Note: the PDK is modified. The flow below ran on ASAP7 with modified .lib files, in which the cells' delays, pin capacitances and power were randomly rescaled. The results are therefore not those of the original ASAP7. The other PDK files (.lef, .gds, wire RC) are unchanged.

<file path="config.mk">
export PLATFORM = asap7
export DESIGN_NAME = bcd_ascii_streamer_flat
export DESIGN_NICKNAME = d
export VERILOG_FILES = /design/src/rtl/bcd_ascii_streamer_pkg.sv /design/src/rtl/bcd_ascii_streamer_if.sv /design/src/rtl/bcd_digit_to_ascii.sv /design/src/rtl/bcd_ascii_streamer.sv /design/src/flat_wrapper.sv
export SDC_FILE = /design/constraint.sdc
export NUM_CORES = 1
export LEC_CHECK = 0
export BC_NLDM_LIB_FILES = /design/modified/asap7sc7p5t_AO_RVT_FF_nldm_211120.lib /design/modified/asap7sc7p5t_INVBUF_RVT_FF_nldm_220122.lib /design/modified/asap7sc7p5t_OA_RVT_FF_nldm_211120.lib /design/modified/asap7sc7p5t_SIMPLE_RVT_FF_nldm_211120.lib /design/modified/asap7sc7p5t_SEQ_RVT_FF_nldm_220123.lib
export BUFFER_PORTS_ARGS = -buffer_cell BUFx4_ASAP7_75t_R
export CAP_MARGIN = 30
export CORE_MARGIN = 0.5
export CORE_UTILIZATION = 57
export CORNER = BC
export CTS_BUF_LIST = BUFx4_ASAP7_75t_R BUFx8_ASAP7_75t_R
export DETAILED_ROUTE_END_ITERATION = 10
export GPL_ROUTABILITY_DRIVEN = 0
export HOLD_SLACK_MARGIN = 8.0
export PLACE_DENSITY = 0.94
export SETUP_SLACK_MARGIN = 50.0
export SLEW_MARGIN = 10
export SYNTH_ARGS = -nofsm -noshare
export SYNTH_HDL_FRONTEND = slang
export SYNTH_SLANG_ARGS = --single-unit
</file>
<file path="constraint.sdc">
# times in ps, capacitances in fF
create_clock -name clk -period 350 [get_ports clk]
set_input_delay 17.5 -clock clk [delete_from_list [all_inputs] [get_ports clk]]
set_output_delay 17.5 -clock clk [all_outputs]
set_load 0.5 [all_outputs]
</file>
<file path="src/rtl/bcd_ascii_streamer_pkg.sv">
// bcd_ascii_streamer_pkg: shared state encoding, ASCII constants and default digit count
package bcd_ascii_streamer_pkg;
    typedef enum logic [2:0] {IDLE, SKIP, SEND, CR, LF, REARM} state_t;
    localparam logic [7:0] ASC_ZERO = 8'h30;
    localparam logic [7:0] ASC_ERR = 8'h3F;
    localparam logic [7:0] ASC_CR = 8'h0D;
    localparam logic [7:0] ASC_LF = 8'h0A;
    localparam int DEF_NUM_DIGITS = 7;
endpackage

</file>
<file path="src/rtl/bcd_ascii_streamer_if.sv">
// bcd_ascii_streamer_if: BCD capture inputs and ASCII byte-stream handshake
interface bcd_ascii_streamer_if import bcd_ascii_streamer_pkg::*; #(
    parameter int NUM_DIGITS = DEF_NUM_DIGITS
);
    logic [4*NUM_DIGITS-1:0] bcd_in;
    logic bcd_valid;
    logic [7:0] tx_data;
    logic tx_valid;
    logic tx_ready;
    logic busy;
    logic done;
    logic digit_err;
    modport master (output bcd_in, bcd_valid, tx_ready, input tx_data, tx_valid, busy, done, digit_err);
    modport slave (input bcd_in, bcd_valid, tx_ready, output tx_data, tx_valid, busy, done, digit_err);
endinterface

</file>
<file path="src/rtl/bcd_digit_to_ascii.sv">
// bcd_digit_to_ascii: maps one BCD nibble to its ASCII digit, '?' for nibbles above 9
module bcd_digit_to_ascii import bcd_ascii_streamer_pkg::*; (
    input  logic [3:0] i_digit,
    output logic [7:0] o_ascii,
    output logic       o_err
);
    assign o_err = i_digit > 4'd9;
    assign o_ascii = o_err ? ASC_ERR : ASC_ZERO + {4'd0, i_digit};
endmodule

</file>
<file path="src/rtl/bcd_ascii_streamer.sv">
// bcd_ascii_streamer: streams a captured packed BCD value as ASCII bytes with optional CR/LF
module bcd_ascii_streamer import bcd_ascii_streamer_pkg::*; #(
    parameter int NUM_DIGITS = DEF_NUM_DIGITS,
    parameter bit SUPPRESS_ZEROS = 1'b1,
    parameter bit APPEND_CRLF = 1'b1
) (
    input logic clk,
    input logic reset,
    bcd_ascii_streamer_if.slave bus
);
    localparam int IW = NUM_DIGITS > 1 ? $clog2(NUM_DIGITS) : 1;
    localparam logic [IW-1:0] LAST_IDX = IW'(NUM_DIGITS - 1);
    state_t r_state, w_next;
    logic [4*NUM_DIGITS-1:0] r_bcd;
    logic [IW-1:0] r_idx;
    logic r_err, r_done;
    logic [3:0] w_digit;
    logic [7:0] w_ascii;
    logic w_bad, w_capture, w_skip, w_xfer, w_last, w_dec, w_idx_zero;
    assign w_digit = 4'(r_bcd >> {r_idx, 2'b00});
    bcd_digit_to_ascii u_map (.i_digit(w_digit), .o_ascii(w_ascii), .o_err(w_bad));
    assign w_idx_zero = r_idx == '0;
    assign w_capture = r_state == IDLE && bus.bcd_valid;
    assign w_skip = SUPPRESS_ZEROS && r_state == SKIP && w_digit == 4'd0 && !w_idx_zero;
    assign bus.tx_valid = r_state inside {SEND, CR, LF};
    assign w_xfer = bus.tx_valid && bus.tx_ready;
    assign w_last = w_xfer && (r_state == LF || (r_state == SEND && w_idx_zero && !APPEND_CRLF));
    assign w_dec = w_skip || (r_state == SEND && w_xfer && !w_idx_zero);
    assign bus.tx_data = r_state == SEND ? w_ascii : r_state == CR ? ASC_CR : r_state == LF ? ASC_LF : 8'h00;
    assign bus.busy = !(r_state inside {IDLE, REARM});
    assign bus.done = r_done;
    assign bus.digit_err = r_err;
    // next-state selection; bytes only advance on an accepted handshake
    always_comb begin
        w_next = r_state;
        case (r_state)
            IDLE:    w_next = bus.bcd_valid ? SKIP : IDLE;
            SKIP:    w_next = w_skip ? SKIP : SEND;
            SEND:    w_next = !w_xfer || !w_idx_zero ? SEND : APPEND_CRLF ? CR : REARM;
            CR:      w_next = w_xfer ? LF : CR;
            LF:      w_next = w_xfer ? REARM : LF;
            REARM:   w_next = bus.bcd_valid ? REARM : IDLE;
            default: w_next = IDLE;
        endcase
    end
    // state, captured value, digit index, sticky error and done pulse
    always_ff @(posedge clk) begin
        if (reset) begin
            r_state <= IDLE;
            r_bcd <= '0;
            r_idx <= '0;
            r_err <= 1'b0;
            r_done <= 1'b0;
        end else begin
            r_state <= w_next;
            r_done <= w_last;
            if (w_capture) begin
                r_bcd <= bus.bcd_in;
                r_idx <= LAST_IDX;
                r_err <= 1'b0;
            end else begin
                if (w_dec) r_idx <= r_idx - IW'(1);
                if (r_state == SEND && w_bad) r_err <= 1'b1;
            end
        end
    end
endmodule

</file>
<file path="src/flat_wrapper.sv">
// flat-port wrapper written by rule: the top's interface ports become plain ports
module bcd_ascii_streamer_flat import bcd_ascii_streamer_pkg::*;
#(
    parameter int NUM_DIGITS = DEF_NUM_DIGITS,
    parameter bit SUPPRESS_ZEROS = 1'b1,
    parameter bit APPEND_CRLF = 1'b1
)
  (clk, reset, bus_bcd_in, bus_bcd_valid, bus_tx_ready, bus_tx_data, bus_tx_valid, bus_busy, bus_done, bus_digit_err);
  bcd_ascii_streamer_if #(.NUM_DIGITS(NUM_DIGITS)) bus_i ();
  input logic clk;
  input logic reset;
  input wire logic [$bits(bus_i.bcd_in)-1:0] bus_bcd_in;
  input wire logic [$bits(bus_i.bcd_valid)-1:0] bus_bcd_valid;
  input wire logic [$bits(bus_i.tx_ready)-1:0] bus_tx_ready;
  output wire logic [$bits(bus_i.tx_data)-1:0] bus_tx_data;
  output wire logic [$bits(bus_i.tx_valid)-1:0] bus_tx_valid;
  output wire logic [$bits(bus_i.busy)-1:0] bus_busy;
  output wire logic [$bits(bus_i.done)-1:0] bus_done;
  output wire logic [$bits(bus_i.digit_err)-1:0] bus_digit_err;
  assign bus_i.bcd_in = bus_bcd_in;
  assign bus_i.bcd_valid = bus_bcd_valid;
  assign bus_i.tx_ready = bus_tx_ready;
  assign bus_tx_data = bus_i.tx_data;
  assign bus_tx_valid = bus_i.tx_valid;
  assign bus_busy = bus_i.busy;
  assign bus_done = bus_i.done;
  assign bus_digit_err = bus_i.digit_err;
  bcd_ascii_streamer #(.NUM_DIGITS(NUM_DIGITS), .SUPPRESS_ZEROS(SUPPRESS_ZEROS), .APPEND_CRLF(APPEND_CRLF)) u_core (.clk(clk), .reset(reset), .bus(bus_i));
endmodule
</file>
<file path="asap7_excerpts/config.mk">
# Some lines of asap7/config.mk
# The design's config.mk overrides what is set with ?=.
export DONT_USE_CELLS          = *x1p*_ASAP7* *xp*_ASAP7*
export DONT_USE_CELLS          += SDF* ICG*
export MIN_ROUTING_LAYER       ?= M2
export MIN_CLK_ROUTING_LAYER   ?= M4
export MAX_ROUTING_LAYER       ?= M7
</file>
<file path="asap7_excerpts/tech.lef">
# Some lines of asap7/lef/asap7_tech_1x_201209.lef
LAYER M2
  TYPE ROUTING ;
  DIRECTION HORIZONTAL ;
  WIDTH 0.018 ;
  PITCH 0.045 0.036 ;
END M2
LAYER M3
  TYPE ROUTING ;
  DIRECTION VERTICAL ;
  PITCH 0.036 ;
  WIDTH 0.018 ;
END M3
LAYER M4
  TYPE ROUTING ;
  DIRECTION HORIZONTAL ;
  PITCH 0.048 ;
  WIDTH 0.024 ;
END M4
LAYER M5
  TYPE ROUTING ;
  DIRECTION VERTICAL ;
  PITCH 0.048 ;
  WIDTH 0.024 ;
END M5
LAYER M6
  TYPE ROUTING ;
  DIRECTION HORIZONTAL ;
  PITCH 0.064 ;
  WIDTH 0.032 ;
END M6
LAYER M7
  TYPE ROUTING ;
  DIRECTION VERTICAL ;
  PITCH 0.064 ;
  WIDTH 0.032 ;
  TYPE ROUTING ;
  DIRECTION VERTICAL ;
END M7
# Some lines of asap7/lef/asap7sc7p5t_28_R_1x_220121a.lef
SITE asap7sc7p5t
  CLASS CORE ;
  SIZE 0.054 BY 0.270 ;
END asap7sc7p5t
</file>
<file path="asap7_excerpts/setRC.tcl">
# Some lines of asap7/setRC.tcl
# kohm/um and fF/um, for estimates until the routed wires are extracted.
set_layer_rc -layer M2 -resistance 4.62311E-02 -capacitance 1.84542E-01
set_layer_rc -layer M3 -resistance 3.63251E-02 -capacitance 1.53955E-01
set_layer_rc -layer M4 -resistance 2.03083E-02 -capacitance 1.89434E-01
set_layer_rc -layer M5 -resistance 1.93005E-02 -capacitance 1.71593E-01
set_layer_rc -layer M6 -resistance 1.18619E-02 -capacitance 1.76146E-01
set_layer_rc -layer M7 -resistance 1.25311E-02 -capacitance 1.47030E-01
set_wire_rc -signal -resistance 3.23151E-02 -capacitance 1.73323E-01
set_wire_rc -clock -resistance 5.13971E-02 -capacitance 1.44549E-01
</file>
<file path="asap7_excerpts/modified/cells.lib">
/* modified .lib: these are not the original PDK's values */
/* Excerpt of the modified library that the flow read. It holds, for a selection of cell families,
   the type with the most total area after synthesis of the first run. It also covers part of the
   worst setup path after synthesis of the first run. Delay tables are given for some arcs of that
   path, cut to the rows and columns near its slews and loads. Of an arc's conditions, only those
   that set its delay on the path are kept. Further tables are examples, with their first few index
   points only. All files have the units and conditions of the first. Other cells, attributes and
   tables are omitted. */
/* /design/modified/asap7sc7p5t_AO_RVT_FF_nldm_211120.lib (modified) */
library (asap7sc7p5t_AO_RVT_FF_nldm_211120) {
  delay_model : table_lookup;
  capacitive_load_unit (1,ff);
  leakage_power_unit : "1pW";
  time_unit : "1ps";
  voltage_unit : "1V";
  nom_voltage : 0.77;
  lu_table_template (delay_template_7x7_x1) {
    variable_1 : input_net_transition;
    variable_2 : total_output_net_capacitance;
  }
  cell (AO21x1_ASAP7_75t_R) {
    area : 0.08748;
    leakage_power () {
      value : 94.3174;
    }
    pin (Y) {
      direction : output;
      function : "(A1 * A2) + (B)";
    }
    pin (A1) {
      direction : input;
      capacitance : 0.719209;
    }
    pin (A2) {
      direction : input;
      capacitance : 0.735641;
    }
    pin (B) {
      direction : input;
      capacitance : 0.735977;
    }
  }
  cell (AO221x2_ASAP7_75t_R) {
    area : 0.16038;
    pin (Y) {
      direction : output;
      function : "(A1 * A2) + (B1 * B2) + (C)";
      timing () {
        related_pin : "B2";
        timing_sense : positive_unate;
        timing_type : combinational;
        when : "(A1 * !A2 * B1 * !C)";
        cell_fall (delay_template_7x7_x1) {
          index_1 ("10, 20");
          index_2 ("2.88, 5.76");
          values ( \
            "34.3241, 40.0752", \
            "37.7363, 43.477" \
          );
        }
      }
    }
    pin (A1) {
      direction : input;
      capacitance : 0.607775;
    }
    pin (A2) {
      direction : input;
      capacitance : 0.567738;
    }
    pin (B1) {
      direction : input;
      capacitance : 0.66193;
    }
    pin (B2) {
      direction : input;
      capacitance : 0.623072;
    }
    pin (C) {
      direction : input;
      capacitance : 0.619438;
    }
  }
}
/* /design/modified/asap7sc7p5t_INVBUF_RVT_FF_nldm_220122.lib (modified) */
library (asap7sc7p5t_INVBUF_RVT_FF_nldm_211120) {
  lu_table_template (delay_template_7x7_x1) {
    variable_1 : input_net_transition;
    variable_2 : total_output_net_capacitance;
  }
  cell (BUFx2_ASAP7_75t_R) {
    area : 0.0729;
    leakage_power () {
      value : 94.8067;
    }
    pin (Y) {
      direction : output;
      function : "A";
    }
    pin (A) {
      direction : input;
      capacitance : 0.646287;
    }
  }
  cell (BUFx6f_ASAP7_75t_R) {
    area : 0.1458;
    pin (Y) {
      direction : output;
      function : "A";
      timing () {
        related_pin : "A";
        timing_sense : positive_unate;
        timing_type : combinational;
        cell_rise (delay_template_7x7_x1) {
          index_1 ("20, 40");
          index_2 ("2.88, 5.76, 11.52, 23.04");
          values ( \
            "26.4524, 29.4102, 34.4697, 43.8562", \
            "32.461, 35.5017, 40.688, 50.0712" \
          );
        }
      }
    }
    pin (A) {
      direction : input;
      capacitance : 1.49314;
    }
  }
  cell (INVx1_ASAP7_75t_R) {
    area : 0.04374;
    leakage_power () {
      value : 44.358;
    }
    pin (Y) {
      direction : output;
      function : "!A";
      timing () {
        related_pin : "A";
        timing_sense : negative_unate;
        timing_type : combinational;
        cell_rise (delay_template_7x7_x1) {
          index_1 ("5, 10");
          index_2 ("0.72, 1.44, 2.88");
          values ( \
            "7.51617, 10.3741, 15.9704", \
            "9.65508, 12.8077, 18.3788" \
          );
        }
      }
    }
    pin (A) {
      direction : input;
      capacitance : 0.799948;
    }
  }
}
/* /design/modified/asap7sc7p5t_OA_RVT_FF_nldm_211120.lib (modified) */
library (asap7sc7p5t_OA_RVT_FF_nldm_211120) {
  lu_table_template (delay_template_7x7_x1) {
    variable_1 : input_net_transition;
    variable_2 : total_output_net_capacitance;
  }
  power_lut_template (power_template_7x7_x1) {
    variable_1 : input_transition_time;
    variable_2 : total_output_net_capacitance;
  }
  cell (OA211x2_ASAP7_75t_R) {
    area : 0.11664;
    leakage_power () {
      value : 118.66;
    }
    pin (Y) {
      direction : output;
      function : "(A1 * B * C) + (A2 * B * C)";
      timing () {
        related_pin : "A2";
        timing_sense : positive_unate;
        timing_type : combinational;
        cell_fall (delay_template_7x7_x1) {
          index_1 ("10, 20");
          index_2 ("1.44, 2.88");
          values ( \
            "39.341, 43.9938", \
            "44.4499, 49.1032" \
          );
        }
      }
      timing () {
        related_pin : "C";
        timing_sense : positive_unate;
        timing_type : combinational;
        when : "(A1 * A2 * B)";
        cell_fall (delay_template_7x7_x1) {
          index_1 ("5, 10");
          index_2 ("1.44, 2.88");
          values ( \
            "45.33, 50.1803", \
            "47.8799, 52.7525" \
          );
        }
      }
      internal_power () {
        related_pin : "C";
        when : "(!A1 * A2 * B)";
        rise_power (power_template_7x7_x1) {
          index_1 ("5, 10, 20");
          index_2 ("1.44, 2.88");
          values ( \
            "0.278152, 0.285423", \
            "0.275572, 0.282598", \
            "0.272371, 0.278306" \
          );
        }
      }
    }
    pin (A1) {
      direction : input;
      capacitance : 0.503284;
    }
    pin (A2) {
      direction : input;
      capacitance : 0.53049;
    }
    pin (B) {
      direction : input;
      capacitance : 0.406426;
    }
    pin (C) {
      direction : input;
      capacitance : 0.415953;
    }
  }
}
/* /design/modified/asap7sc7p5t_SIMPLE_RVT_FF_nldm_211120.lib (modified) */
library (asap7sc7p5t_SIMPLE_RVT_FF_nldm_250407) {
  lu_table_template (delay_template_7x7) {
    variable_1 : input_net_transition;
    variable_2 : total_output_net_capacitance;
  }
  power_lut_template (power_template_7x7) {
    variable_1 : input_transition_time;
    variable_2 : total_output_net_capacitance;
  }
  cell (AND2x2_ASAP7_75t_R) {
    area : 0.08748;
    cell_leakage_power : 84.9922;
    leakage_power () {
      value : 84.9922;
    }
    pin (Y) {
      direction : output;
      function : "(A * B)";
      timing () {
        related_pin : "A";
        timing_sense : positive_unate;
        timing_type : combinational;
        cell_rise (delay_template_7x7) {
          index_1 ("5, 10, 20");
          index_2 ("1.44, 2.88");
          values ( \
            "16.7122, 19.5738", \
            "17.8277, 20.6866", \
            "19.8184, 22.6925" \
          );
        }
      }
    }
    pin (A) {
      direction : input;
      capacitance : 0.492008;
    }
    pin (B) {
      direction : input;
      capacitance : 0.502;
    }
  }
  cell (NAND2x1_ASAP7_75t_R) {
    area : 0.08748;
    cell_leakage_power : 71.5623;
    leakage_power () {
      value : 71.5623;
    }
    pin (Y) {
      direction : output;
      function : "(!A) + (!B)";
      timing () {
        related_pin : "A";
        timing_sense : negative_unate;
        timing_type : combinational;
        cell_fall (delay_template_7x7) {
          index_1 ("10, 20, 40");
          index_2 ("0.72, 1.44");
          values ( \
            "7.17939, 9.01118", \
            "8.39447, 10.5075", \
            "9.83863, 12.5304" \
          );
        }
      }
      internal_power () {
        related_pin : "B";
        rise_power (power_template_7x7) {
          index_1 ("5, 10");
          index_2 ("0.72, 1.44, 2.88");
          values ( \
            "0.258992, 0.283162, 0.305277", \
            "0.236216, 0.257186, 0.281577" \
          );
        }
      }
    }
    pin (A) {
      direction : input;
      capacitance : 0.906343;
    }
    pin (B) {
      direction : input;
      capacitance : 0.907662;
    }
  }
  cell (NOR2x1_ASAP7_75t_R) {
    area : 0.08748;
    cell_leakage_power : 68.3506;
    leakage_power () {
      value : 68.3506;
    }
    pin (Y) {
      direction : output;
      function : "(!A * !B)";
      timing () {
        related_pin : "A";
        timing_sense : negative_unate;
        timing_type : combinational;
        cell_rise (delay_template_7x7) {
          index_1 ("5, 10, 20");
          index_2 ("0.72, 1.44");
          values ( \
            "13.7289, 17.5512", \
            "16.1949, 20.1392", \
            "19.3719, 24.0746" \
          );
        }
      }
    }
    pin (A) {
      direction : input;
      capacitance : 0.838869;
    }
    pin (B) {
      direction : input;
      capacitance : 0.850226;
    }
  }
  cell (OR2x2_ASAP7_75t_R) {
    area : 0.08748;
    cell_leakage_power : 140.975;
    leakage_power () {
      value : 140.975;
    }
    pin (Y) {
      direction : output;
      function : "(A) + (B)";
    }
    pin (A) {
      direction : input;
      capacitance : 0.539672;
    }
    pin (B) {
      direction : input;
      capacitance : 0.537719;
    }
  }
  cell (OR3x1_ASAP7_75t_R) {
    area : 0.08748;
    pin (Y) {
      direction : output;
      function : "(A) + (B) + (C)";
      timing () {
        related_pin : "B";
        timing_sense : positive_unate;
        timing_type : combinational;
        cell_fall (delay_template_7x7) {
          index_1 ("5, 10, 20, 40");
          index_2 ("0.72, 1.44, 2.88");
          values ( \
            "27.4802, 31.1474, 37.2368", \
            "28.993, 32.6506, 38.7326", \
            "32.139, 35.7936, 41.8886", \
            "37.1621, 40.937, 47.2316" \
          );
        }
      }
    }
    pin (A) {
      direction : input;
      capacitance : 0.614473;
    }
    pin (B) {
      direction : input;
      capacitance : 0.576396;
    }
    pin (C) {
      direction : input;
      capacitance : 0.607492;
    }
  }
  cell (TIELOx1_ASAP7_75t_R) {
    area : 0.04374;
    cell_leakage_power : 1.49701;
    leakage_power () {
      value : 1.49701;
    }
    pin (L) {
      direction : output;
      function : "0";
    }
  }
  cell (XNOR2x2_ASAP7_75t_R) {
    area : 0.16038;
    cell_leakage_power : 245.44;
    leakage_power () {
      value : 245.44;
    }
    pin (Y) {
      direction : output;
      function : "(A * B) + (!A * !B)";
      timing () {
        related_pin : "A";
        timing_sense : non_unate;
        timing_type : combinational;
        cell_rise (delay_template_7x7) {
          index_1 ("5, 10, 20");
          index_2 ("1.44, 2.88, 5.76");
          values ( \
            "29.0294, 32.2038, 37.9029", \
            "30.647, 33.8289, 39.5223", \
            "33.4781, 36.6559, 42.364" \
          );
        }
      }
    }
    pin (A) {
      direction : input;
      capacitance : 1.02813;
    }
    pin (B) {
      direction : input;
      capacitance : 0.963623;
    }
  }
}
/* /design/modified/asap7sc7p5t_SEQ_RVT_FF_nldm_220123.lib (modified) */
library (asap7sc7p5t_SEQ_RVT_FF_nldm_220123) {
  lu_table_template (delay_template_7x7) {
    variable_1 : input_net_transition;
    variable_2 : total_output_net_capacitance;
  }
  power_lut_template (passive_power_template_7x1) {
    variable_1 : input_transition_time;
  }
  cell (DFFHQNx1_ASAP7_75t_R) {
    area : 0.2916;
    leakage_power () {
      value : 174.81;
    }
    pin (QN) {
      direction : output;
      function : "IQN";
      timing () {
        related_pin : "CLK";
        timing_sense : non_unate;
        timing_type : rising_edge;
        cell_rise (delay_template_7x7) {
          index_1 ("5, 10");
          index_2 ("1.44, 2.88, 5.76");
          values ( \
            "44.5034, 51.0395, 61.9794", \
            "46.3432, 52.8866, 63.8512" \
          );
        }
      }
    }
    pin (CLK) {
      direction : input;
      capacitance : 0.51157;
      internal_power () {
        when : "(!D * !QN)";
        fall_power (passive_power_template_7x1) {
          index_1 ("5, 10, 20");
          values ( \
            "1.02921, 1.0209, 1.01351" \
          );
        }
      }
    }
    pin (D) {
      direction : input;
      capacitance : 0.608923;
    }
    ff (IQN,IQNN) {
      clocked_on : "CLK";
      next_state : "!D";
    }
  }
}
</file>
(results with the modified .lib)
Use of the excerpt's cells after synthesis of the first run
Cells by type
  DFFHQNx1: count 36, area of all instances 10.498 um^2
  OA211x2: count 40, area of all instances 4.666 um^2
  NAND2x1: count 26, area of all instances 2.274 um^2
  AND2x2: count 17, area of all instances 1.487 um^2
  AO21x1: count 16, area of all instances 1.400 um^2
  BUFx2: count 14, area of all instances 1.021 um^2
  INVx1: count 22, area of all instances 0.962 um^2
  OR2x2: count 11, area of all instances 0.962 um^2
  OR3x1: count 7, area of all instances 0.612 um^2
  NOR2x1: count 2, area of all instances 0.175 um^2
  AO221x2: count 1, area of all instances 0.160 um^2
  XNOR2x2: count 1, area of all instances 0.160 um^2
  BUFx6f: count 1, area of all instances 0.146 um^2
  TIELOx1: count 1, area of all instances 0.044 um^2
  types not in the excerpt (12): count 33, area of all instances 3.732 um^2
  all cells: count 228, area of all instances 28.300 um^2

Worst setup path after synthesis of the first run, arc by arc
OpenSTA, ideal clock, no wires.
Start of the path
  path kind: register to register
  launch clock arrival: 0.0 ps
Arcs
  DFFHQNx1: pins CLK->QN, edges rise->rise, input slew 0.0 ps, fanout 4, load capacitance 3.95 fF, cell delay 53.3 ps, arrival at the output 53.3 ps
  BUFx6f: pins A->Y, edges rise->rise, input slew 38.3 ps, fanout 10, load capacitance 6.95 fF, cell delay 36.0 ps, arrival at the output 89.3 ps
  NAND2x1: pins A->Y, edges rise->fall, input slew 19.4 ps, fanout 1, load capacitance 0.41 fF, cell delay 7.4 ps, arrival at the output 96.7 ps
  OA211x2: pins C->Y, edges fall->fall, input slew 9.4 ps, fanout 1, load capacitance 0.58 fF, cell delay 44.6 ps, arrival at the output 141.4 ps
  OR3x1: pins B->Y, edges fall->fall, input slew 15.2 ps, fanout 3, load capacitance 1.74 fF, cell delay 35.5 ps, arrival at the output 176.9 ps
  AO221x2: pins B2->Y, edges fall->fall, input slew 19.7 ps, fanout 5, load capacitance 3.49 fF, cell delay 38.9 ps, arrival at the output 215.8 ps
  OA211x2: pins A2->Y, edges fall->fall, input slew 18.8 ps, fanout 1, load capacitance 0.53 fF, cell delay 40.9 ps, arrival at the output 256.7 ps
  OA211x2: pins A2->Y, edges fall->fall, input slew 15.3 ps, fanout 1, load capacitance 0.61 fF, cell delay 39.3 ps, arrival at the output 296.0 ps
End of the path
  data arrival time: 296.0 ps
  data required time: 335.5 ps
  path slack: 39.5 ps

(results with the modified .lib)
==> results of run 1 <==
-- layout make-up --
cell class,instances,area share
clock buffers,6,0.01681
clock inverters,1,0.001601
tie cells,2,0.002402
repair buffers,75,0.1990
well taps,50,0.04003
multi-input cells,151,0.4239
inverters,22,0.02722
flip-flops and latches,36,0.2890
-- what timing repair did --
item                       4_1_cts  5_1_grt
gates resized for setup         13        1
setup buffers                    4        1
hold buffers                    22        0
pin swaps                        4        1
setup endpoints to repair        9       24
hold endpoints to repair        21        0
-- placed cells by master, fill, tap and decap left out, types with 2 or more instances in the layout --
cell type	Yosys	layout
BUFx4f	0	4
AND3x1	10	10
INVx2	0	3
BUFx4	0	43
OA21x2	8	8
OR3x1	7	7
AO21x1	16	16
BUFx3	3	8
DFFHQNx1	36	34
OA211x2	40	40
BUFx2	14	22
TIELOx1	1	2
AOI22x1	3	3
BUFx6f	1	3
NAND2x1	26	26
OR2x2	11	11
AND2x2	17	17
DFFHQNx2	0	2
INVx1	22	20
-- cells in the mapped netlist --
master    instances
AND3x1           10
AND2x2           17
AOI221x1          1
NAND2x1          26
OAI21x1           1
INVx1            22
NAND3x1           1
NOR2x1            2
BUFx3             3
AO31x2            1
OR3x1             7
OA21x2            8
BUFx2            14
AOI22x1           3
TIELOx1           1
AO21x1           16
OA211x2          40
OA222x2           1
OR4x1             2
OR2x2            11
AO221x2           1
AND4x1            1
AO221x1           1
DFFHQNx1         36
BUFx6f            1
XNOR2x2           1
-- routing by layer --
metal,wire length (um),share of wire,vias to the layer above
M6,0,0,0
M1,-,-,919
M5,12,0.022,0
M4,50,0.093,26
M7,0,0,-
M2,196,0.36,1190
M3,278,0.52,146
-- stage by stage --
step	instance area, um2	setup TNS [ps]	util
after floorplan	28.42	0	-
after global placement	33.32	0	0.7085
after detailed placement	33.32	0	0.7085
after CTS	36.22	-64.64	0.7702
after global routing	36.42	-101.4	0.7746
final	36.42	-72.77	0.7746
-- cells by family (layout without fill, tap and decap cells) --
logic type      count (synthesis)  after routing  share of synthesized area
simple gates                   77             77                     0.2421
compound gates                 73             73                     0.2952
buf+inv                        40            104                    0.08449
flops                          36             36                     0.3709
other cells                     1              2                   0.001546
xor+xnor                        1              1                   0.005667
-- registers in the layout, summed over array words and instances, names as in the netlist --
| register | flops |
|---|---|
| u_core.r_bcd | 28 |
| u_core.bus.done | 1 |
| u_core.r_idx | 3 |
| u_core.bus.digit_err | 1 |
| u_core.r_state | 3 |
-- worst paths after layout --
path / end / slack (ps)
max reg2reg: u_core.r_state[1]$_SDFF_PP0_ / 15
max: bus_tx_data[1] / -29
min: u_core.r_bcd[3]$_SDFFE_PP0P_ / 13
min reg2reg: u_core.r_bcd[24]$_SDFFE_PP0P_ / 79
-- critical path: stages, from the launching register on --
cell	delay (ps)
DFFHQNx2	80
BUFx3	42
AO31x2	18
OA222x2	42
OA211x2	56
AO21x1	24
BUFx4f	23
-- report_power, final --
| part | switching, mW | internal [mW] | total (mW) | leakage (nW) |
|---|---|---|---|---|
| clock network | 0.0503 | 0.0534 | 0.104 | 0.542 |
| logic | 0.0724 | 0.130 | 0.203 | 19.9 |
| registers | 0.0143 | 0.256 | 0.270 | 6.84 |
| total | 0.137 | 0.440 | 0.577 | 27.3 |
==> impl_results.md, run 1 <==
- PwrDens: between 15000 and 20000 nW/um2
- Synth area leaders: DFFHQNx1, OA211x2, NAND2x1
- Least-Margin Pin Slew: 133.6 ps
- Mapped Cells: roughly 230
- Vias per cell: about 6.7
- PortBufs: between 40 and 50
- GRT busiest layer: M2
- M4 Use GR: 0.04101
- Critical Path End Type: primary output
- Peak VDD IR: 3.416 mV
- H-Tree Depth: 2
- Initial Util: 0.6019
- Largest net degree at the start of global routing: 35
- IO Count: between 40 and 50
- Cts bufs inserted: 5
- Area grow syn2layout: 28.70%
- Die Y: between 8 and 9 um
- Share of cells above drive strength 1: 0.5734
- HP Start: bus_bcd_in[3]
- All-layer global routing usage: 0.1086
- Hold WC Path Type: in -> reg
- DP HPWL: roughly 370 um
- Post-layout min period: ~380 ps
- Max-slew headroom: 0.5824
- Final slew viol count: 0
- Clock root buffer: BUFx4
- Grt ovf: 0
- FF-to-FF path depth: 7
- M2 Track Usage GR: 0.2338
- Multi-input logic area: between 15 and 20 um2
- CTS tree: built
- Reg2reg start: u_core.r_idx[0]$_SDFFE_PP0P_
- Post-Place Cells: slightly above 300
- Status: finished, violations left
- Place WS: between 20 and 25 ps
- Core Area: 47.02 um2
- DRT antenna net count: 0
- Row count: 25
- Synthesis-stage register bit count: 36
- Maxcap violations: 0
- FMAX: ~2600 MHz
- Synth top area share: 0.3709
- Worst-path fanout max: 14
- Hold WS: about 13 ps
- M3 Track Usage GR: 0.2290
- Clk Latency, worst-skew pair: 75 ps
- Area of the die: 64.74 um2
- Global-route wire length before repair: approximately 920 um
- FF/Latch Area: approximately 11 um2
- Net count, final: about 330
- P_leak: around 27 nW
- Vias in the first global route: 2163
- Mapped Avg Cell Area: 0.1241 um2
- Failing checks: negative setup slack
- WHS Path Cells: 3
- Setup CP Type: reg -> out
- Routed via count: ~2300
- Critical Path AT: approximately 360 ps
- Worst setup margin: -29.17 ps
- N_diodes: 0
- Mapped cell area: roughly 28 um2
- Final Skew: 3.744 ps
- Die width: 8.046 um
- Cell variety after synth: 26
- Drt first-iter violations: 66
- Worst-path clk slew: 27 ps
- Largest area contributor in the netlist: DFFHQNx1
- CP startpoint: u_core.r_idx[0]$_SDFFE_PP0P_
- RSZ-0062 raised after global routing: true
- Setup violations, final: 4
- DRC violations left: 0
- Drt wl/cell: 1.569 um
- Fin cells: approximately 340
- CTS Sinks: 36
- Startpoint Class: flip-flop
- Register area share after synthesis: 0.3709
- Synth warn: 1
- Tot Pwr: between 0.5 and 0.6 mW
- First-pass iteration count of the detailed router: 4
- Final WL: around 540 um
- Final period util: 1.083
- Fill cell count: between 200 and 250
- CTS max path bufs: 2
- WP data required: 333 ps
- Final Hold Fails: 0
No activity file was read; power rests on OpenSTA's default activity.
==> run 2, diff against run 1 <==
- CORE_UTILIZATION: 57 -> 52
- PLACE_DENSITY: 0.94 -> 0.91
- clock period: 350 -> 320 ps (I/O delays scaled with it)
(results with the modified .lib)
==> run 2 against run 1 <==
  * The run still ends with negative setup slack unresolved
  * Combinational power is 13% higher
  * Sequential share of layout area is 0.85 points lower
  * Die area is 8.4% higher
  * Critical endpoint is now bus_tx_data[0]
==> impl_results.md, run 2 (synthesis gave the netlist of run 1 again) <==
- Setup CP Type: reg -> out
- Final WL: 557 um (+3.5%)
- Least-Margin Pin Slew: 88.80 ps (-44.84 ps)
- R2r setup slk: -24 ps (-40 ps)
- Row count: 27 (+8.0%)
- Peak VDD IR: 4.045 mV (+18%)
- FF-to-FF path depth: 8 (+1)
- Largest net degree at the start of global routing: 28 (-20%)
- Post-layout min period: approximately 390 ps
- Startpoint Class: flip-flop
- WP data required: 304 ps (-29 ps)
- First-pass iteration count of the detailed router: 4 (unchanged)
- Status: finished, violations left
- All-layer global routing usage: 0.09890 (-0.009742)
- Fill cell count: 264 (+19%)
- Post-Place Cells: 319 (+3.2%)
- Fin cells: 355 (+3.5%)
- Vias in the first global route: 2223 (+2.8%)
- Worst-path fanout max: 5 (-9)
- PwrDens: 17630 nW/um2 (+11%)
- Reg2reg end: u_core.r_state[1]$_SDFF_PP0_
- Die width: 8.377 um (+4.1%)
- Failing checks: negative setup slack
- Most frequent cells in the layout: BUFx4, OA211x2, DFFHQNx1
- CTS tree: built
- DP HPWL: 379.5 um (+2.6%)
- Area grow syn2layout: 32.97%
- Hold worst-path end: u_core.r_bcd[7]$_SDFFE_PP0P_
- Internal: 0.5120 mW (+16%)
- CTS max path bufs: 2 (unchanged)
- Final period util: 1.212
- RSZ-0062 raised after global routing: true
- Comb pwr share: 0.345 (-0.006)
- Die Y: 8.377 um (+4.1%)
- Switching Power: 0.1513 mW (+10%)
- Cts bufs inserted: 5 (unchanged)
- Clk Latency, worst-skew pair: 75 ps (about the same)
- Hold WC Path Type: in -> reg
- Max-slew headroom: 0.7225 (+0.1401)
- IO Count: 44 (unchanged)
- Worst-path clk slew: 28 ps (about the same)
- H-Tree Depth: 2 (unchanged)
- Critical Path End Type: primary output
- Critical Path AT: 372 ps (+10 ps)
- Global-route wire length before repair: 885 um (-3.8%)
- Most common cell after layout, fill and taps aside: BUFx4
- Drt first-iter violations: 46 (-30%)
- CTS Sinks: 36 (unchanged)
- Worst setup margin: -67.91 ps (-38.73 ps)
- Place WS: 0.9698 ps (-21.40 ps)
- Setup violations, final: 8 (+4)
- DRC violations left: 0 (unchanged)
- HP Start: bus_bcd_in[7]
- Clock power frac: 0.208 (+0.028)
- Area of the die: 70.17 um2 (+8.4%)
- N_diodes: 0 (unchanged)
- Core Area: 53.14 um2 (+13%)
- Clock root buffer: BUFx4
- WHS Path Cells: 3 (unchanged)
- Drt wl/cell: 1.569 um (about the same)
- Reg with most FFs: u_core.r_bcd
- Seq pwr share: 0.447 (-0.022)
- Sw Ratio: 0.2281 (-0.009417)
- FMAX: roughly 2600 MHz
- Max reg flops: 28 (unchanged)
- Share of cells above drive strength 1: 0.5947 (+0.02131)
- Initial Util: 0.5325 (-0.06936)
- PortBufs: 41 (unchanged)
- Net count, final: 333 (+2.5%)
- Grt ovf: 0 (unchanged)
- Biggest regs: u_core.r_bcd: 28 flops, u_core.r_idx: 3 flops, u_core.r_state: 3 flops
- Reg2reg start: u_core.r_idx[0]$_SDFFE_PP0P_
- Vias per cell: 6.420 (-3.5%)
- Final slew viol count: 0 (unchanged)
- DRT antenna net count: 0 (unchanged)
- Final Skew: 4.217 ps (+0.4731 ps)
- Final Hold Fails: 0 (unchanged)
- P_leak: 28.76 nW (+5.4%)
- Routed via count: 2279 (-0.088%)
- Maxcap violations: 0 (unchanged)
-- run 2: cell types whose count changed in the layout (fill, tap and decap cells not counted), sizes merged --
| cell | before | now |
|---|---|---|
| BUF | 81 | 90 |
| INV | 23 | 22 |
-- run 2: how the worst max path moves through the flow --
stage,to,from
after floorplan,u_core.r_state[1]$_SDFF_PP0_,u_core.r_idx[0]$_SDFFE_PP0P_
after global placement,u_core.r_state[1]$_SDFF_PP0_,u_core.r_idx[1]$_SDFFE_PP0P_
after detailed placement,u_core.r_state[1]$_SDFF_PP0_,u_core.r_idx[1]$_SDFFE_PP0P_
after CTS,bus_tx_data[1],u_core.r_idx[0]$_SDFFE_PP0P_
after global routing,bus_tx_data[0],u_core.r_idx[0]$_SDFFE_PP0P_
final,bus_tx_data[0],u_core.r_idx[0]$_SDFFE_PP0P_
-- run 2: area by class of cell --
| class | count | area, um2 | area share |
|---|---|---|---|
| repair buffers | 83 | 8.063 | 0.2143 |
| inverters | 22 | 0.9914 | 0.02635 |
| flip-flops and latches | 36 | 10.56 | 0.2805 |
| multi-input cells | 151 | 15.50 | 0.4119 |
| well taps | 54 | 1.575 | 0.04184 |
| tie cells | 2 | 0.08748 | 0.002325 |
| clock buffers | 7 | 0.8602 | 0.02286 |
-- run 2: worst max-delay path, cell delays in order (launching register included) --
cell and delay, ps:
DFFHQNx2 66, BUFx6f 34, NAND2x1 8, OA211x2 43, OR3x1 37, AND2x2 21, OA211x2 41, AO21x1 25
BUFx4f 24
-- run 2: metrics by stage --
| stage | utilization | TNS [ps] | power (mW) | cell area [um2] | hold slack (ps) |
|---|---|---|---|---|---|
| 6_report | 0.7081 | -298.1 | 0.6633 | 37.63 | 11.41 |
| 3_3_place_gp | 0.6379 | 0 | 0.5064 | 33.90 | 43.74 |
| 4_1_cts | 0.6982 | -264.7 | 0.6549 | 37.11 | 8.029 |
| 5_1_grt | 0.7081 | -346.0 | 0.6759 | 37.63 | 10.28 |
| 3_5_place_dp | 0.6379 | 0 | 0.5084 | 33.90 | 43.94 |
| 2_1_floorplan | - | 0 | 0.4664 | 28.43 | 12.16 |
-- run 2: timing repair --
item | 4_1_cts | 5_1_grt
setup buffers | 4 | 1
cloned | 0 | 1
hold endpoints to repair | 21 | 1
resized for setup | 15 | 6
endpoints found under the setup margin | 35 | 25
pin swaps | 14 | 7
hold buffers | 22 | 1
-- run 2: power by group through the flow --
stage | Clock (mW) | Sequential, mW | Combinational, mW
6_report | 0.138 | 0.297 | 0.229
5_1_grt | 0.142 | 0.298 | 0.236
4_1_cts | 0.138 | 0.296 | 0.221
3_5_place_dp | 0 | 0.305 | 0.204
3_3_place_gp | 0 | 0.304 | 0.202
2_1_floorplan | 0 | 0.301 | 0.166
-- run 2: routing by layer --
layer  track usage  share of wire  routed length (um)
M2          0.2029           0.35                 197
M3          0.2179           0.53                 297
M4         0.02952          0.092                  51
M5         0.02580          0.020                  11
M6               0              0                   0
M7               0              0                   0
==> run 3, diff against run 2 <==
- CORE_UTILIZATION: 52 -> 50
- CTS_BUF_LIST: BUFx4_ASAP7_75t_R BUFx8_ASAP7_75t_R -> BUFx16f_ASAP7_75t_R
- PLACE_DENSITY: 0.91 -> 0.88
(results with the modified .lib)
==> run 3 against run 2 <==
  * The flow still finishes with violations (negative setup slack)
  * Sequential power about the same
  * Register-to-register slack better by 31 ps
  * Wire length up 0.72%
  * Combinational power about the same
  * Die area up 3.5%
  * Clock skew down 0.21 ps
  * Cell count down 0.56%
  * Critical path depth unchanged
  * Sequential share of layout area down 0.66 points
  * Setup slack better by 19 ps
  * Count of clock-buffer cells in the layout down 2
  * Non-clock buffer count down 3
  * Critical endpoint unchanged
  * Highest routed layer unchanged
==> impl_results.md, run 3 (synthesis gave the netlist of run 1 again) <==
- Max reg flops: 28 (unchanged)
- Critical path's top delay family: compound AO/OA/AOI/OAI gates
- Least-Margin Pin Slew: 96.77 ps (+7.965 ps)
- Vias per cell: 6.521 (+1.6%)
- Final slew viol count: 0 (unchanged)
- Critical Path Max Stage Delay: 61 ps (-6 ps)
- Buffer and inverter count on the worst path: 2 (unchanged)
- Setup TNS: -119.6 ps (+178.4 ps)
- PwrDens: 20740 nW/um2 (+18%)
- Worst path cell trace: BUFx6f > NAND2x2 > OA211x2 > OR3x1 > AND2x2 > OA211x2 > AO21x1 > BUFx4f
- CTS tree: built
- N_diodes: 0 (unchanged)
- Startpoint Class: flip-flop
- Initial Util: 0.5209 (-0.01158)
- Critical Path End Type: primary output
- Tot Pwr: 0.7971 mW (+20%)
- Most common cell after layout, fill and taps aside: OA211x2
- Cts bufs inserted: 5 (unchanged)
- Maxcap violations: 0 (unchanged)
- Final Hold Fails: 0 (unchanged)
- DRC violations left: 0 (unchanged)
- Post-layout min period: 369.1 ps (-18.83 ps)
- CP dominant cell by count: OA211x2
- WP data required: 304 ps (about the same)
- Drt wl/cell: 1.589 um (+1.3%)
- Seq pwr share: 0.372 (-0.075)
- Drt first-iter violations: 37 (-20%)
- Most frequent cells in the layout: OA211x2, BUFx4, DFFHQNx1
- Reg with most FFs: u_core.r_bcd
- Internal: 0.6169 mW (+20%)
- Peak VDD IR: 4.967 mV (+23%)
- Area grow syn2layout: 35.81%
- Max-slew headroom: 0.6976 (-0.02489)
- Worst setup margin: -49.08 ps (+18.83 ps)
- RSZ-0062 raised after global routing: true
- Worst-path clk slew: 15 ps (-12 ps)
- First-pass iteration count of the detailed router: 4 (unchanged)
- Setup violations, final: 3 (-5)
- Setup CP Type: reg -> out
- Vias in the first global route: 2191 (-1.4%)
- Crit-path slowest cell: DFFHQNx2
- Final Skew: 4.009 ps (-0.2085 ps)
- Area of the die: 72.64 um2 (+3.5%)
- Row count: 27 (unchanged)
- Biggest regs: u_core.r_bcd: 28 flops, u_core.r_idx: 3 flops, u_core.r_state: 3 flops
- Clock power frac: 0.342 (+0.134)
- H-Tree Depth: 2 (unchanged)
- All-layer global routing usage: 0.1046 (+0.005707)
- Hold WC Path Type: in -> reg
- Largest net degree at the start of global routing: 33 (+18%)
- CTS Sinks: 36 (unchanged)
- Clk Latency, worst-skew pair: 58 ps (-17 ps)
- Failing checks: negative setup slack
- CTS max path bufs: 2 (unchanged)
- Worst-path fanout max: 7 (+2)
- Status: finished, violations left
- P_leak: 29.82 nW (+3.7%)
- Sw Ratio: 0.2261 (-0.002020)
- DP HPWL: 378 um (-0.40%)
- Final WL: 561 um (+0.72%)
- IO Count: 44 (unchanged)
- Clock root buffer: BUFx16f
- Grt ovf: 0 (unchanged)
- DRT antenna net count: 0 (unchanged)
- Die width: 8.523 um (+1.7%)
- Die Y: 8.523 um (+1.7%)
- PortBufs: 41 (unchanged)
- Final period util: 1.153 (-0.05884)
- Critical Path AT: 353 ps (-19 ps)
- Switching Power: 0.1802 mW (+19%)
- Net count, final: 330 (-0.90%)
- Share of cells above drive strength 1: 0.5886 (-0.006056)
- Comb pwr share: 0.286 (-0.059)
- FMAX: 2709 MHz (+5.1%)
- Global-route wire length before repair: 931 um (+5.2%)
- Core Area: 54.33 um2 (+2.2%)
- Routed via count: 2302 (+1.0%)
-- run 3: cell types whose count changed in the layout (fill, tap and decap cells not counted), sizes merged --
| cell | previous run | this run |
|---|---|---|
| BUF | 90 | 85 |
| INV | 22 | 25 |
-- run 3: power by group through the flow --
stage / Clock, mW / Sequential, mW / Combinational [mW]
2_1_floorplan: 0 / 0.301 / 0.166
3_3_place_gp: 0 / 0.303 / 0.204
3_5_place_dp: 0 / 0.303 / 0.205
4_1_cts: 0.272 / 0.296 / 0.223
5_1_grt: 0.278 / 0.298 / 0.236
6_report: 0.272 / 0.297 / 0.228
-- run 3: final cells by class --
| type | instances | area [um2] |
|---|---|---|
| inverter | 22 | 0.9769 |
| clock buffer | 5 | 1.604 |
| multi-input combinational | 151 | 15.57 |
| sequential | 36 | 10.53 |
| tie | 2 | 0.08748 |
| clock inverter | 3 | 0.2479 |
| timing repair buffer | 80 | 7.844 |
| tap | 54 | 1.575 |
| fill | 260 | 15.89 |
-- run 3: timing repair --
item,4_1_cts,5_1_grt
endpoints found under the setup margin,26,10
hold buffers,20,1
setup buffers,4,0
cloned,1,0
hold endpoints to repair,19,1
resized for setup,10,8
pin swaps,7,12
-- run 3: path summary, 6_finish.rpt --
| kind | start | slack, ps | end | depth (start not counted) |
|---|---|---|---|---|
| min | bus_tx_ready | 12 | u_core.bus.done$_SDFF_PP0_ | 3 |
| max | u_core.r_idx[0]$_SDFFE_PP0P_ | -49 | bus_tx_data[0] | 8 |
| max reg2reg | u_core.r_idx[0]$_SDFFE_PP0P_ | 7 | u_core.r_state[1]$_SDFF_PP0_ | 7 |
| min reg2reg | u_core.r_bcd[20]$_SDFFE_PP0P_ | 77 | u_core.r_bcd[20]$_SDFFE_PP0P_ | 2 |
-- run 3: metal layers --
metal  vias to the layer above  wire length (um)  track usage
M4                          20                48      0.02906
M5                           0                 9      0.02477
M2                        1222               215       0.2276
M6                           0                 0            0
M1                         930                 -            -
M3                         130               288       0.2222
M7                           -                 0            0
-- run 3: metrics by stage --
step             util  setup slack, ps  cells  instance area (um2)  hold WS [ps]
3_5_place_dp   0.6251            3.648    319                33.96         44.08
6_report       0.7075           -49.08    353                38.43         12.37
5_1_grt        0.7075           -55.60    353                38.43         12.71
3_3_place_gp   0.6251            6.870    319                33.96         44.03
4_1_cts        0.7018           -46.37    352                38.13         8.020
2_1_floorplan       -            13.49    229                28.43         12.16
-- run 3: worst register-to-register path, delay by kind of cell (launching register included) --
| kind | cells | stage delay [ps] |
|---|---|---|
| AOI/OAI and AO/OA | 4 | 168 |
| DFF | 1 | 61 |
| and+or+nand+nor | 2 | 46 |
| buffers and inverters | 1 | 35 |
